### config.mk
export PLATFORM = ihp-sg13g2
export DESIGN_NAME = instr_fetch_flat
export DESIGN_NICKNAME = d
export VERILOG_FILES = /design/src/rtl/instr_fetch_if.sv /design/src/rtl/instr_fetch.sv /design/src/flat_wrapper.sv
export SDC_FILE = /design/constraint.sdc
export NUM_CORES = 1
export LEC_CHECK = 0
export BUFFER_PORTS_ARGS = -buffer_cell sg13g2_buf_1
export CORE_MARGIN = 25
export CORE_UTILIZATION = 60
export CTS_BUF_LIST = sg13g2_buf_8
export DETAILED_ROUTE_END_ITERATION = 8
export PLACE_DENSITY = 0.87
export SYNTH_ARGS = -nofsm -noshare
export SYNTH_HDL_FRONTEND = slang
export SYNTH_SLANG_ARGS = --single-unit
### constraint.sdc
create_clock -name clk -period 3.8 [get_ports clk]
set_input_delay 0.19 -clock clk [delete_from_list [all_inputs] [get_ports clk]]
set_output_delay 0.19 -clock clk [all_outputs]
set_load 0.1 [all_outputs]
### src/rtl/instr_fetch_if.sv
// Instruction-fetch bus: imem request/response, decode handoff and branch feedback.
interface instr_fetch_if;
    logic        imem_req;
    logic [31:0] imem_addr;
    logic        imem_gnt;
    logic        imem_rvalid;
    logic [31:0] imem_rdata;
    logic        if_valid;
    logic [31:0] if_instr;
    logic [31:0] if_pc;
    logic        if_ready;
    logic        br_taken;
    logic [31:0] br_imm;
    logic        misalign_err;

    modport master (
        output imem_req, imem_addr, if_valid, if_instr, if_pc, misalign_err,
        input  imem_gnt, imem_rvalid, imem_rdata, if_ready, br_taken, br_imm
    );
    modport slave (
        input  imem_req, imem_addr, if_valid, if_instr, if_pc, misalign_err,
        output imem_gnt, imem_rvalid, imem_rdata, if_ready, br_taken, br_imm
    );
endinterface

### src/rtl/instr_fetch.sv
// RV32 fetch stage: single-outstanding imem requests, holds {instr, pc} for decode,
// applies taken-branch redirects and halts on a misaligned target.
module instr_fetch #(
    parameter logic [31:0] RESET_PC  = 32'h0000_0000,
    parameter logic [31:0] NOP_INSTR = 32'h0000_0013
) (
    input  logic          clk,
    input  logic          rst,
    instr_fetch_if.master bus
);
    localparam logic [1:0] S_FETCH = 2'd0;
    localparam logic [1:0] S_WAIT  = 2'd1;
    localparam logic [1:0] S_VALID = 2'd2;
    localparam logic [1:0] S_HALT  = 2'd3;

    logic [1:0]  r_state;
    logic [31:0] r_pc;
    logic        r_req;
    logic        r_valid;
    logic [31:0] r_instr;
    logic [31:0] r_if_pc;
    logic        r_err;
    logic [31:0] w_target;

    assign w_target = r_if_pc + bus.br_imm;

    assign bus.imem_req     = r_req;
    assign bus.imem_addr    = r_pc;
    assign bus.if_valid     = r_valid;
    assign bus.if_instr     = r_instr;
    assign bus.if_pc        = r_if_pc;
    assign bus.misalign_err = r_err;

    always_ff @(posedge clk or posedge rst) begin
        if (rst) begin
            r_state <= S_FETCH;
            r_pc    <= RESET_PC;
            r_req   <= 1'b0;
            r_valid <= 1'b0;
            r_instr <= NOP_INSTR;
            r_if_pc <= RESET_PC;
            r_err   <= 1'b0;
        end else begin
            case (r_state)
                S_FETCH: begin
                    // req is low for the first cycle after reset release, so gnt only counts once req is up
                    if (r_req && bus.imem_gnt) begin
                        r_state <= S_WAIT;
                        r_req   <= 1'b0;
                    end else begin
                        r_req   <= 1'b1;
                    end
                end
                S_WAIT: begin
                    if (bus.imem_rvalid) begin
                        r_instr <= bus.imem_rdata;
                        r_if_pc <= r_pc;
                        r_pc    <= r_pc + 32'd4;
                        r_valid <= 1'b1;
                        r_state <= S_VALID;
                    end
                end
                S_VALID: begin
                    if (bus.if_ready) begin
                        r_valid <= 1'b0;
                        r_instr <= NOP_INSTR;
                        if (bus.br_taken && (w_target[1:0] != 2'b00)) begin
                            r_err   <= 1'b1;
                            r_state <= S_HALT;
                        end else begin
                            if (bus.br_taken) r_pc <= w_target;
                            r_req   <= 1'b1;
                            r_state <= S_FETCH;
                        end
                    end
                end
                default: begin
                    r_req   <= 1'b0;
                    r_valid <= 1'b0;
                end
            endcase
        end
    end
endmodule
### src/flat_wrapper.sv
// flat-port wrapper written by rule: the top's interface ports become plain ports
module instr_fetch_flat 
#(
    parameter logic [31:0] RESET_PC  = 32'h0000_0000,
    parameter logic [31:0] NOP_INSTR = 32'h0000_0013
)
  (clk, rst, bus_imem_req, bus_imem_addr, bus_if_valid, bus_if_instr, bus_if_pc, bus_misalign_err, bus_imem_gnt, bus_imem_rvalid, bus_imem_rdata, bus_if_ready, bus_br_taken, bus_br_imm);
  instr_fetch_if bus_i ();
  input  logic clk;
  input  logic rst;
  output wire logic [$bits(bus_i.imem_req)-1:0] bus_imem_req;
  output wire logic [$bits(bus_i.imem_addr)-1:0] bus_imem_addr;
  output wire logic [$bits(bus_i.if_valid)-1:0] bus_if_valid;
  output wire logic [$bits(bus_i.if_instr)-1:0] bus_if_instr;
  output wire logic [$bits(bus_i.if_pc)-1:0] bus_if_pc;
  output wire logic [$bits(bus_i.misalign_err)-1:0] bus_misalign_err;
  input wire logic [$bits(bus_i.imem_gnt)-1:0] bus_imem_gnt;
  input wire logic [$bits(bus_i.imem_rvalid)-1:0] bus_imem_rvalid;
  input wire logic [$bits(bus_i.imem_rdata)-1:0] bus_imem_rdata;
  input wire logic [$bits(bus_i.if_ready)-1:0] bus_if_ready;
  input wire logic [$bits(bus_i.br_taken)-1:0] bus_br_taken;
  input wire logic [$bits(bus_i.br_imm)-1:0] bus_br_imm;
  assign bus_imem_req = bus_i.imem_req;
  assign bus_imem_addr = bus_i.imem_addr;
  assign bus_if_valid = bus_i.if_valid;
  assign bus_if_instr = bus_i.if_instr;
  assign bus_if_pc = bus_i.if_pc;
  assign bus_misalign_err = bus_i.misalign_err;
  assign bus_i.imem_gnt = bus_imem_gnt;
  assign bus_i.imem_rvalid = bus_imem_rvalid;
  assign bus_i.imem_rdata = bus_imem_rdata;
  assign bus_i.if_ready = bus_if_ready;
  assign bus_i.br_taken = bus_br_taken;
  assign bus_i.br_imm = bus_br_imm;
  instr_fetch #(.RESET_PC(RESET_PC), .NOP_INSTR(NOP_INSTR)) u_core (.clk(clk), .rst(rst), .bus(bus_i));
endmodule
### Yosys cells after proc, flatten, opt, wreduce, memory -nomap -nowiden

Cells that the tools add are included.

| storage, ports and cells | value |
|---|---|
| output and inout port bits | 99 |
| flip-flop bits (word level) | 101 |

| operators by class | value |
|---|---|
| multiplexer cells | 20 |
| add/sub/neg operators | 2 |
| bitwise logic cells | 2 |
| reduce and logical (&&, ||, !) cells | 13 |
| eq/ne operators | 7 |

Operators with widths:

| operator | number |
|---|---|
| $mux W32 | 6 |
| $pmux W32 S2 | 2 |
| $add A32 B3 Y32 const B | 1 |
| $add A32 B32 Y32 | 1 |
| $reduce_and A3 Y1 | 4 |
| $mux W2 | 4 |
| $ne A2 B2 Y1 const B | 4 |
| $pmux W1 S3 | 2 |
| $pmux W2 S3 | 1 |
| $mux W1 | 5 |
| $reduce_and A5 Y1 | 1 |
| $reduce_and A4 Y1 | 1 |
| $reduce_bool A2 Y1 | 2 |
| $reduce_bool A3 Y1 | 1 |
| $eq A2 B1 Y1 const B | 1 |
| $eq A2 B2 Y1 const B | 1 |
| $logic_and A1 B1 Y1 | 2 |
| $logic_not A2 Y1 | 1 |
| $ne A2 B1 Y1 const B | 1 |
| $not A1 Y1 | 2 |
| $reduce_and A2 Y1 | 1 |

### Depth between registers and ports, before layout

Gate-level depths: netlist (run 1).

| logic depth | value |
|---|---|
| word-level depth | 6 |
| gate-level depth with buffers | 18 |
| mapped depth without buffers | 14 |

### Least setup slack after synthesis (run 1)

OpenSTA, ideal clock, no wires.

| timing path | value |
|---|---|
| path type | reg-to-reg |
| from | reg u_core.r_pc[2], in the netlist u_core.bus.imem_addr[2] |
| to | reg u_core.r_pc[31], in the netlist u_core.bus.imem_addr[31] |
| path slack | 0.790 ns |
| stages on the path, launching flop included | 19 |
| arrival time | 2.889 ns |
| data required time | 3.679 ns |
| buffers on the path | 4 |
| period minus slack after synthesis | 3.010 ns |
| cells stage by stage | dfrbpq_1 > buf_8 > and3_2 > and4_1 > nand2_2 > nor3_2 > and4_1 > buf_8 > and4_1 > buf_8 > and4_1 > buf_8 > nand4_1 > nor2_2 > and4_2 > nand3_1 > o21ai_1 > a21oi_1 > nand3_1 |

| between the ends | value |
|---|---|
| cells in the longest elaborated chain, start to end | 3 |

Ends and longest elaborated chain:

| item | RTL line | text |
|---|---|---|
| start, declared | instr_fetch.sv:17 | `logic [31:0] r_pc;` |
| start signal, assigned | instr_fetch.sv:58 | `r_pc <= r_pc + 32'd4;` |
| start signal, assigned | instr_fetch.sv:71 | `if (bus.br_taken) r_pc <= w_target;` |
| $add A32 B3 Y32 | instr_fetch.sv:58 |  |
| $mux W32 | instr_fetch.sv:55 | `if (bus.imem_rvalid) begin` |
| $pmux W32 S2 | instr_fetch.sv:44 | `case (r_state)` |

Every way passes these cells. The select of a mux whose other input is x is not followed.
A chain may end at the register's enable or synchronous reset.

### Final worst setup path (run 1)

| timing path | value |
|---|---|
| from | reg u_core.r_if_pc[2], in the netlist u_core.bus.if_pc[2] |
| to | reg u_core.r_pc[31], in the netlist u_core.bus.imem_addr[31] |

| between the ends | value |
|---|---|
| cells in the longest elaborated chain, start to end | 5 |

Ends and longest elaborated chain:

| item | RTL line | text |
|---|---|---|
| start, declared | instr_fetch.sv:21 | `logic [31:0] r_if_pc;` |
| start signal, assigned | instr_fetch.sv:57 | `r_if_pc <= r_pc;` |
| $add A32 B32 Y32 | instr_fetch.sv:25 | `assign w_target = r_if_pc + bus.br_imm;` |
| $mux W32 | instr_fetch.sv:71 |  |
| $mux W32 | instr_fetch.sv:67 | `if (bus.br_taken && (w_target[1:0] != 2'b00)) begin` |
| $mux W32 | instr_fetch.sv:64 | `if (bus.if_ready) begin` |
| $pmux W32 S2 | instr_fetch.sv:44 |  |

Every way passes these cells. The select of a mux whose other input is x is not followed.

==> results list, run 1 <==
- In this run the vertical extent of the chip is around 190 um.
* Number of post-CTS setup repair buffers: 0
* Signed area change from the synthesized netlist to the final layout: 14.1%
- Timing-limited maximum frequency: 335 MHz
- Least-Margin Pin Slew: between 0.4 and 0.5 ns
* First-pass iteration count of the detailed router: 4
* Standby leakage power: between 400 and 500 nW
- Number of non-filler instances in the completed layout: 920
* TritonCTS clock tree: built
* TritonCTS Buffers: 17
* Number of instances in the synthesized netlist: 730
* Routed Antenna Nets: 0
- Once placement completed, the tool counted placed cells totaling 892.
* Most frequently used flop master after synthesis: sg13g2_dfrbpq_1
* Req. time, crit path: 3.91 ns
* Maximum net fanout on the critical path: 5
* End of the worst register-to-register path: u_core.bus.imem_addr[31]$_DFFE_PP0P_
* Arrival time of the worst setup path: 3.10 ns
- The synthesized netlist contains 33 unique library cells.
- From left edge to right edge, the die measures 186 um.
- The tool flagged a number of max-cap violations equal to 0.
* Number of vias per cell: between 6 and 7
- Summed negative setup slack over all endpoints: 0 ns
- CP max stage cell: sg13g2_a221oi_1
- Setup slack closes at between 0.8 and 0.9 ns.
- STA classifies the critical path startpoint as a register.
- Result of the run: finished with violations
* Worst Setup Slack post-DPL: 0.897 ns
* Synth top area cells: sg13g2_dfrbpq_1, sg13g2_o21ai_1, sg13g2_xnor2_1, sg13g2_a21oi_1, sg13g2_a22oi_1
- Routed Wire Length: 25.2 mm
- The via count of the first global-routing pass was about 5800.
* Total power: 5.73 mW
- Power density relative to cell area: ~450 nW/um^2
- Dividing the detail-routed wire length by the instance count gives between 20 and 30 um.
* Inserted Diodes: 0
- Clock tree synthesis found a total of 101 sinks.
* Sum of net half-perimeters after detailed placement: about 21 mm
- The average instance in the mapped netlist occupies 15.2 um^2.
* Area taken by multi-input logic gates: 5290 um^2
* Fill cell instance count of the final layout: 832
* Number of nets in the synthesized netlist: 800
- Syn Std Cell Area: ~11000 um^2
* Pin count of the biggest net entering global routing: 17
- At the end of the flow, the number of nets in the layout was just under 1000.
- Share of final-layout standard cells stronger than drive strength 1: 2.50%
- I/O pin count: 169
* Final Util: between 70% and 80%
* Crit. Startpoint: u_core.bus.if_pc[2]$_DFFE_PP0P_
- The most critical setup path has its endpoint at u_core.bus.imem_addr[31]$_DFFE_PP0P_.
* Violated checks: fanout limit
- The first global-routing pass estimated between 30 and 40 mm of wire.
- The H-tree was split into 4 levels.
- Yosys warnings: 1
* VDD IR max: 0.00814 V
- Tap cell count: 0
- The setup path with the least slack is of type reg2reg.
* Final setup viols: 0
- Starting density of the core: 61.9%
- The most common cell in the synthesized netlist is sg13g2_dfrbpq_1.
- Total global-route track usage: 9.88%
* Worst stage delay on the critical path: roughly 0.38 ns
- RSZ-0062 raised after global routing: no
- The number of max-slew violations in the final report is 0.
- On the final layout, the worst clock skew is around 0.009 ns.
* Routability Congestion: 0.575
- For this run, the register share of the synthesized area comes to 44.6%.
- Period Utilization, post-route: 78.6%
* Top cell type by total area after synthesis: sg13g2_dfrbpq_1
* Row Count: 35
- Number of hold buffers added after cts: 0
* R2R cell count: 14
- Path class of the lowest-slack min-delay path: in2reg
* Synth top area share: between 40% and 50%
* Area of the core: 17900 um^2
- Clock latency on the worst-skew pair: around 0.23 ns
- The die covers 34600 um^2.
- Sequence of cells on the critical path: nor2_1, o21ai_1, o21ai_1, a21oi_1, a221oi_1, a22oi_1, o21ai_1, a221oi_1, o21ai_1, a21oi_1, a21oi_1, a21oi_1, or4_1, nand3_1
- The worst register-to-register path has a setup slack of 0.81 ns.
- Final routed DRC violation total: 0
- Clock root buffer: sg13g2_buf_8
- The number of antenna violations at the first check in global routing came to 0.
* Relative slew slack: approximately 81%
* Total vias in the final route: 5790
- Grt ovf: 0
- Final hold violation count: 0
- The startpoint identified for the worst register-to-register timing path is u_core.bus.if_pc[2]$_DFFE_PP0P_.
- Worst setup EP type: register
- Time the final worst path needs with I/O delays and setup: 2.99 ns
* Clock buffer depth: 2
- After synthesis the netlist holds a flip-flop and latch count of 101.
* Count of instances resized after the clock tree is built: 0
* Storage element area: 4950 um^2
* Top cells by count, synth: sg13g2_dfrbpq_1, sg13g2_o21ai_1, sg13g2_inv_1
- Pins over their fanout limit: 1
- First DRT Iteration DRCs: 376
* Port Buf Inserts: roughly 170
* Clock slew seen by the registers of the worst setup and hold paths: 0.03 ns
[area by class of cell]
class / instances / area share (%)
clock buffers: 17 / 3.17
inverters: 67 / 2.88
multi-input cells: 505 / 41.8
clock inverters: 11 / 0.473
repair buffers: 219 / 12.6
flip-flops and latches: 101 / 39.1
[state kept, by name (all words and copies together), names as in the netlist]
name                     flops
u_core.bus.if_instr         32
u_core.bus.if_pc            32
u_core.bus.imem_addr        32
u_core.r_state               2
u_core.bus.if_valid          1
u_core.bus.imem_req          1
u_core.bus.misalign_err      1
[metrics by stage]
stage	hold slack, ns	area (um^2)
global route	0.0670	12700
detailed placement	0.279	12200
floorplan	0.263	11100
finish	0.103	12700
CTS	0.0847	12700
global placement	0.273	12200
[worst min-delay path by stage]
stage                                              from                                   to  slack (ns)  depth (start not counted)
finish                                bus_imem_rdata[4]   u_core.bus.if_instr[4]$_DFFE_PP1P_        0.10                          2
CTS                                   bus_imem_rdata[0]   u_core.bus.if_instr[0]$_DFFE_PP1P_        0.08                          2
floorplan            u_core.bus.if_instr[0]$_DFFE_PP1P_   u_core.bus.if_instr[0]$_DFFE_PP1P_        0.26                          2
global route                          bus_imem_rdata[0]   u_core.bus.if_instr[0]$_DFFE_PP1P_        0.07                          2
global placement     u_core.bus.if_instr[4]$_DFFE_PP1P_   u_core.bus.if_instr[4]$_DFFE_PP1P_        0.27                          2
detailed placement  u_core.bus.imem_addr[0]$_DFFE_PP0P_  u_core.bus.imem_addr[0]$_DFFE_PP0P_        0.28                          1
[critical path: cells and delay by family (launching register included)]
family,cells,cell delay [ns]
compound gates,11,2.25
flops,1,0.22
simple gates,3,0.38
[routing by layer]
layer,up-vias,wire length (um),track usage (%)
Metal5,-,0,0
Metal4,0,827,0.223
Metal3,144,10900,14.9
Metal2,2678,13500,25.6
Metal1,2968,-,-
[logic make-up after synthesis]
logic type / after synthesis / share of synthesized area (%)
flip-flops: 101 / 44.6
AND/OR/NAND/NOR: 204 / 16.2
buffers and inverters: 124 / 7.64
multiplexers: 28 / 4.58
XOR/XNOR: 57 / 7.46
AO/OA/AOI/OAI: 216 / 19.5
[cell usage in the layout, fill, tap and decap left out]
cell and count:
sg13g2_buf_1 219, sg13g2_dfrbpq_1 101, sg13g2_o21ai_1 81, sg13g2_inv_1 78, sg13g2_a21oi_1 60, sg13g2_nor2_1 48, sg13g2_nand2_1 48, sg13g2_a22oi_1 48
sg13g2_xnor2_1 42, sg13g2_mux2_1 28, sg13g2_nor3_1 21, sg13g2_nand3_1 21, sg13g2_a21o_1 17, sg13g2_buf_8 17, sg13g2_xor2_1 15, sg13g2_or2_1 12
sg13g2_nand2b_1 10, sg13g2_a221oi_1 10, sg13g2_nand4_1 10, sg13g2_and2_1 7, sg13g2_nor2b_1 5, sg13g2_and4_1 5, sg13g2_and3_1 5, sg13g2_nor4_1 3
sg13g2_or4_1 2, sg13g2_and3_2 1, sg13g2_nand2_2 1, sg13g2_nor3_2 1, sg13g2_nor2_2 1, sg13g2_and4_2 1, sg13g2_nor4_2 1, sg13g2_nand3b_1 1
[report_power, final]
part	total, mW	switching, mW	internal (mW)
logic	2.82	2.17	0.645
registers	2.31	0.315	1.99
clock network	0.603	0.267	0.335
No activity file was read; power rests on OpenSTA's default activity.
==> inputs of run 2 (changes only) <==
CORE_UTILIZATION = 50   (was 60)
PLACE_DENSITY = 0.77   (was 0.87)
clock period = 2.7 ns   (was 3.8 ns; I/O delays follow)
==> results list, run 2 (same netlist as run 1, synthesis figures left out) <==
- VDD sags by at most about 0.0080 V.
* Die ar.: a little under 40000 um^2
- Of the available clock period, the critical path in the final layout requires ~92%.
- Entering global routing, the biggest net connects 17 pins.
- Sink of the worst hold path: u_core.bus.if_instr[4]$_DFFE_PP1P_
- Worst setup EP type: register
- TritonCTS clock tree: built
- Routed length on Metal4: 530 um
- The number of max-fanout violations in the final report came to 1.
- Cell internal power was estimated by the tool at around 4.2 mW.
- Kind of start point of the critical path: register
- Fin. max-slew vios: 0
* Start point of the worst min-delay path: bus_imem_rdata[4]
- The worst setup path is of the reg2reg kind.
* Sum of net half-perimeters after detailed placement: 19.4 mm
- For this configuration, the core starts out at a cell density of 50.7%.
- Clock skew on the completed layout was measured at between 0.005 and 0.006 ns.
- Across all layers, the routed design uses 5654 vias.
* Final hold violation count: 0
* Cell area after placement: about 12000 um^2
- R2R cell count: 14
- Once layout is complete, the cells apart from fillers number 938.
- Sum of Metal3 wire segment lengths after detailed routing: 11.3 mm
* Least-Margin Pin Slew: 0.485 ns
- Time the final worst path needs with I/O delays and setup: 2.49 ns
- Final Util: 58.6%
* Horiz. Die Dim: 199 um
- Detail-routed net length per standard cell: 25.8 um
- In this run, placement finished with an instance count of 902.
* Number of vias per cell: roughly 6.0
* Maximum net fanout on the critical path: 6
- Signed area change from the synthesized netlist to the final layout: 15.5%
- Seq pwr share: 40.1%
* Clock root buffer: sg13g2_buf_8
- Clock buffer depth: 2
- The run finished, with violations left.
* Final setup viols: 0
- In this run the count of I/O pins placed on the die edge is 169.
- Detailed-routing wirelength on Metal2: 12.3 mm
- Net Sw Power: 3.86 mW
* Path class of the lowest-slack min-delay path: in2reg
* Area of the core: 21900 um^2
* Tap cell count: 0
- The floorplan has 39 rows.
* Net Sw Frac: between 40 and 50%
- After clock tree synthesis, the clock-pin slew on the worst setup and hold paths is about 0.030 ns.
- The via count of the first global-routing pass was 5667.
* Summed negative setup slack over all endpoints: 0 ns
- The count of buffers added on input and output ports is ~170.
* Inserted Diodes: 0
* First DRT Iteration DRCs: 297
* Clock sink count: slightly above 100
- At the worst endpoint, the arrival time is ~2.6 ns.
- Share of final-layout standard cells stronger than drive strength 1: 3.30%
- The checks that failed: fanout limit.
- In this run the critical register-to-register path is launched from u_core.bus.imem_addr[3]$_DFFE_PP0P_.
- With fillers left out, the area of the finished cells amounts to 12800 um^2.
- Part of the power in the clock network: a little over a tenth
- The worst pin sits at a relative slew slack of 80.7%.
- The final layout contains routed wiring with a total length of 24.2 mm.
- First-pass iteration count of the detailed router: 4
* H-tree depth: 4
* Grt ovf: 0
- The library cell used most frequently in the layout, excluding fill and tap cells, is sg13g2_buf_1.
- For the worst-skew pair, the clock arrives at the later sink with an insertion delay of 0.23 ns.
- Number of hold buffers added after cts: 0
* Total global-route track usage: 8.16%
- Based on the critical path, the design can be clocked at up to 401 MHz.
- In the final design database the tool counted 999 nets.
- The analysis attributes to cell leakage a power of between 600 and 700 nW.
- The library cells used most frequently in the layout, excluding fill and tap cells, are sg13g2_buf_1, sg13g2_dfrbpq_1, sg13g2_o21ai_1.
- The count of nets left with antenna violations once routing finished came out at 0.
* Fraction of power consumed by combinational cells: between 40% and 50%
* Req. time, crit path: approximately 2.8 ns
* TritonCTS Buffers: 17
- In this run the register-to-register setup slack is 0.21 ns.
- For this design the ratio of total power to cell area is 630 nW/um^2.
- Final routed DRC violation total: 0
- Wire length of the first global-routing pass: 37.3 mm
- From bottom edge to top edge, the die measures 199 um.
- Antenna violations before repair: 0
- Count of cells along the worst hold path: 2
* Number of max-capacitance violations reported: 0
- End of the worst register-to-register path: u_core.bus.imem_addr[30]$_DFFE_PP0P_
- At the end of routability-driven placement, the weighted congestion stood at 0.564.
## run 2: layer usage
layer / vias up / track usage [%] / part of all wire [%]
Metal1: 3003 / - / -
Metal2: 2560 / 19.7 / 51
Metal3: 91 / 13.6 / 47
Metal4: 0 / 0.0113 / 2.2
Metal5: - / 0 / 0
## run 2: stage by stage
stage | setup slack, ns | power, mW | hold slack [ns]
after floorplan | -0.222 | 6.49 | 0.216
after detailed placement | 0.126 | 7.22 | 0.278
after global routing | -0.0514 | 8.49 | 0.0327
after global placement | 0.220 | 7.19 | 0.274
after CTS | 0.0798 | 8.11 | 0.0285
final | 0.206 | 8.07 | 0.0410
## run 2: worst max path at each step
stage | from | end | slack (ns) | depth (start not counted)
3_5_place_dp | u_core.bus.imem_addr[3]$_DFFE_PP0P_ | u_core.bus.imem_addr[30]$_DFFE_PP0P_ | 0.13 | 14
4_1_cts | u_core.bus.if_pc[2]$_DFFE_PP0P_ | u_core.bus.imem_addr[30]$_DFFE_PP0P_ | 0.08 | 15
3_3_place_gp | u_core.bus.imem_addr[3]$_DFFE_PP0P_ | u_core.bus.imem_addr[30]$_DFFE_PP0P_ | 0.22 | 14
5_1_grt | u_core.bus.if_pc[10]$_DFFE_PP0P_ | u_core.bus.imem_addr[25]$_DFFE_PP0P_ | -0.05 | 17
6_report | u_core.bus.imem_addr[3]$_DFFE_PP0P_ | u_core.bus.imem_addr[30]$_DFFE_PP0P_ | 0.21 | 14
2_1_floorplan | u_core.bus.imem_addr[2]$_DFFE_PP0P_ | u_core.bus.imem_addr[31]$_DFFE_PP0P_ | -0.22 | 18
## run 2: critical path: stages (launching register included)
cell	delay, ns
sg13g2_dfrbpq_1	0.23
sg13g2_and3_2	0.19
sg13g2_and4_1	0.19
sg13g2_nand2_2	0.11
sg13g2_nor3_2	0.11
sg13g2_and4_2	0.23
sg13g2_and4_2	0.24
sg13g2_and4_2	0.25
sg13g2_nand4_1	0.15
sg13g2_nor2_2	0.13
sg13g2_and4_2	0.22
sg13g2_o21ai_1	0.08
sg13g2_inv_1	0.05
sg13g2_o21ai_1	0.07
sg13g2_nor4_2	0.13
## run 2: what timing repair did
item,CTS,global route
gates resized for setup,0,5
endpoints found under the hold margin,0,0
setup endpoints to repair,0,5
setup buffers,0,8
## run 2: power groups by stage
stage / Clock (mW) / Combinational (mW) / Sequential (mW)
2_1_floorplan: 0 / 1.50 / 4.99
3_3_place_gp: 0 / 3.94 / 3.24
3_5_place_dp: 0 / 3.97 / 3.26
4_1_cts: 0.886 / 3.98 / 3.24
5_1_grt: 0.944 / 4.24 / 3.31
6_report: 0.872 / 3.97 / 3.23
## run 2: cell type report
type | count | area [um^2]
fillers | 1205 | 9050
multi-input cells | 505 | 5310
flip-flops and latches | 101 | 4950
repair buffers | 237 | 1730
clock buffers | 17 | 401
inverters | 67 | 365
clock inverters | 11 | 59.9
==> inputs of run 3 (changes only) <==
CTS_BUF_LIST = not set   (was sg13g2_buf_8)
==> results list, run 3 (same netlist as run 1, synthesis figures left out) <==
- Routed Wire Length: about 25 mm
- Final hold violation count: 0
- Arrival time of the worst setup path: 2.67 ns
* Total power: between 8 and 9 mW
* Tap cell count: 0
* Maximum net fanout on the critical path: 6
* Clock buffer depth: 2
* Least-Margin Pin Slew: 0.451 ns
- Kind of start point of the critical path: register
- Routability-driven placement finished with a final weighted congestion of 0.564.
- Wire length of the first global-routing pass: ~39 mm
* Clock latency on the worst-skew pair: 0.30 ns
- Number of non-filler instances in the completed layout: around 950
- In this run the remaining antenna-violating nets after routing total 0.
- Routed length on Metal4: roughly 480 um
- Summed negative setup slack over all endpoints: 0 ns
- Vert. Die Dim: 199 um
- Counting the buffers created by CTS gives 17.
* H-tree depth: 4
- Critical Path End: u_core.bus.imem_addr[25]$_DFFE_PP0P_
- Signed area change from the synthesized netlist to the final layout: 20.7%
* Via count of the first global-routing pass: 5761
* Clock skew after layout: 0.00697 ns
- Reg2reg start: u_core.bus.if_pc[10]$_DFFE_PP0P_
* Result of the run: finished with violations
* End of the worst register-to-register path: u_core.bus.imem_addr[25]$_DFFE_PP0P_
* Starting density of the core: 50.7%
* Area of the core: roughly 22000 um^2
* Pins over their fanout limit: 1
* Commonest non-fill, non-tap cell in the layout: sg13g2_buf_1
- The worst hold path belongs to the class in2reg.
- Horiz. Die Dim: 199 um
* Number of nets in the layout: 1013
* # placed instances: ~900
- The final reports fail on fanout limit.
* Antenna violations before repair: 0
* Top library cells by usage in the layout, fill and taps aside: sg13g2_buf_1, sg13g2_dfrbpq_1, sg13g2_o21ai_1
- After floorplanning, the core was divided into 39 placement rows.
* Crit. Startpoint: u_core.bus.if_pc[10]$_DFFE_PP0P_
- Port buffering added 168 buffers.
* Clock slew seen by the registers of the worst setup and hold paths: 0.03 ns
* Relative slew slack: between 80% and 90%
* TritonCTS clock tree: built
* Sum of Metal3 wire segment lengths after detailed routing: 11.6 mm
* Inserted Diodes: 0
* Number of max-capacitance violations reported: 0
- CTS placed an instance of sg13g2_buf_8 at the clock tree root.
* Total vias in the final route: 5749
- Clock sink count: 101
- VDD sags by at most about 0.008 V.
- The critical path in this run is classified as reg2reg.
- Fin. max-slew vios: 0
- Detail-routed net length per standard cell: 26.4 um
* Timing-limited maximum frequency: 397 MHz
- 169 I/O pins were placed.
* R2R cell count: 17
- First DRT Iteration DRCs: 338
* Grt ovf: 0
- The analysis attributes to cell leakage a power of 613 nW.
* Flop2flop setup slack: 0.18 ns
- Post-layout instance area: 13400 um^2
- Number of vias per cell: 6.04
- Final hold analysis gives a worst-case slack of ~0.027 ns.
- Req. time, crit path: about 2.9 ns
* Worst setup EP type: register
- Detailed-routing wirelength on Metal2: 13.1 mm
- In the final layout, the share of cells above drive strength 1 is 3.26%.
- Dividing total power by cell area gives a power density of 644 nW/um^2.
- Detailed placement ended at an HPWL of 19.4 mm.
- Time the final worst path needs with I/O delays and setup: 2.52 ns
- The floorplan step defined a die boundary enclosing 39600 um^2.
- The first detailed-routing pass ran for 4 iterations.
- Entering global routing, the biggest net connects 17 pins.
- Final setup viols: 0
- Once placement finished, the instance area stood at 12300 um^2.
- Total global-route track usage: 8.47%
- The final critical path takes up between 90% and 100% of the cycle.
* Final routed DRC violation total: 0
[run 3: cell types whose count changed in the layout (fill, tap and decap cells not counted), sizes merged]
cell	change
dlygate4sd3	+14
[run 3: per-layer routing]
metal   share of wire [%]  GRT usage (%)  up-vias
Metal5                  0              0        -
Metal4                1.9              0        0
Metal3                 46           14.0      105
Metal2                 52           20.6     2612
Metal1                  -              -     3032
[run 3: where the power goes]
part	switching [mW]	total [mW]	internal [mW]
combinational	3.05	4.00	0.946
clock	0.474	1.37	0.899
sequential	0.438	3.24	2.81
[run 3: timing repair]
action / CTS / global route
hold endpoints to repair: 14 / 0
gates resized for setup: 0 / 5
hold buffers: 14 / 0
setup endpoints to repair: 0 / 5
setup buffers: 0 / 8
[run 3: per-stage QoR]
| stage | setup WS [ns] | util, % |
|---|---|---|
| 4_1_cts | 0.0760 | 60.9 |
| 3_5_place_dp | 0.126 | 56.1 |
| 5_1_grt | -0.0600 | 61.2 |
| 3_3_place_gp | 0.220 | 56.1 |
| 2_1_floorplan | -0.222 | - |
| 6_report | 0.180 | 61.2 |
[run 3: final cells by class]
type                    instances  area [um^2]
clock buffers                  17          749
clock inverters                11         59.9
fillers                      1136         8480
inverters                      67          365
multi-input cells             505         5310
flip-flops and latches        101         4950
repair buffers                251         1950
[run 3: worst min-delay path by stage]
stage,from,end,slack [ns],cells past startpoint
2_1_floorplan,bus_imem_rdata[0],u_core.bus.if_instr[0]$_DFFE_PP1P_,0.22,1
3_3_place_gp,u_core.bus.if_instr[1]$_DFFE_PP1P_,u_core.bus.if_instr[1]$_DFFE_PP1P_,0.27,2
3_5_place_dp,u_core.bus.misalign_err$_DFFE_PP0P_,u_core.bus.misalign_err$_DFFE_PP0P_,0.28,1
4_1_cts,bus_imem_rdata[7],u_core.bus.if_instr[7]$_DFFE_PP0P_,0.00003,3
5_1_grt,bus_imem_rdata[24],u_core.bus.if_instr[24]$_DFFE_PP0P_,0.008,3
6_report,bus_imem_rdata[22],u_core.bus.if_instr[22]$_DFFE_PP0P_,0.03,3
[run 3: worst max-delay path: stages, from the launching register on]
cell and delay (ns):
sg13g2_dfrbpq_1 0.25, sg13g2_nor2_2 0.11, sg13g2_nor4_2 0.19, sg13g2_nand4_1 0.17, sg13g2_a21oi_1 0.12, sg13g2_a221oi_1 0.10
sg13g2_buf_2 0.11, sg13g2_buf_1 0.10, sg13g2_o21ai_1 0.07, sg13g2_nand2_1 0.12, sg13g2_a221oi_1 0.20, sg13g2_buf_1 0.14
sg13g2_a21oi_1 0.08, sg13g2_o21ai_1 0.20, sg13g2_a21o_1 0.16, sg13g2_o21ai_1 0.06, sg13g2_xnor2_1 0.12, sg13g2_o21ai_1 0.09
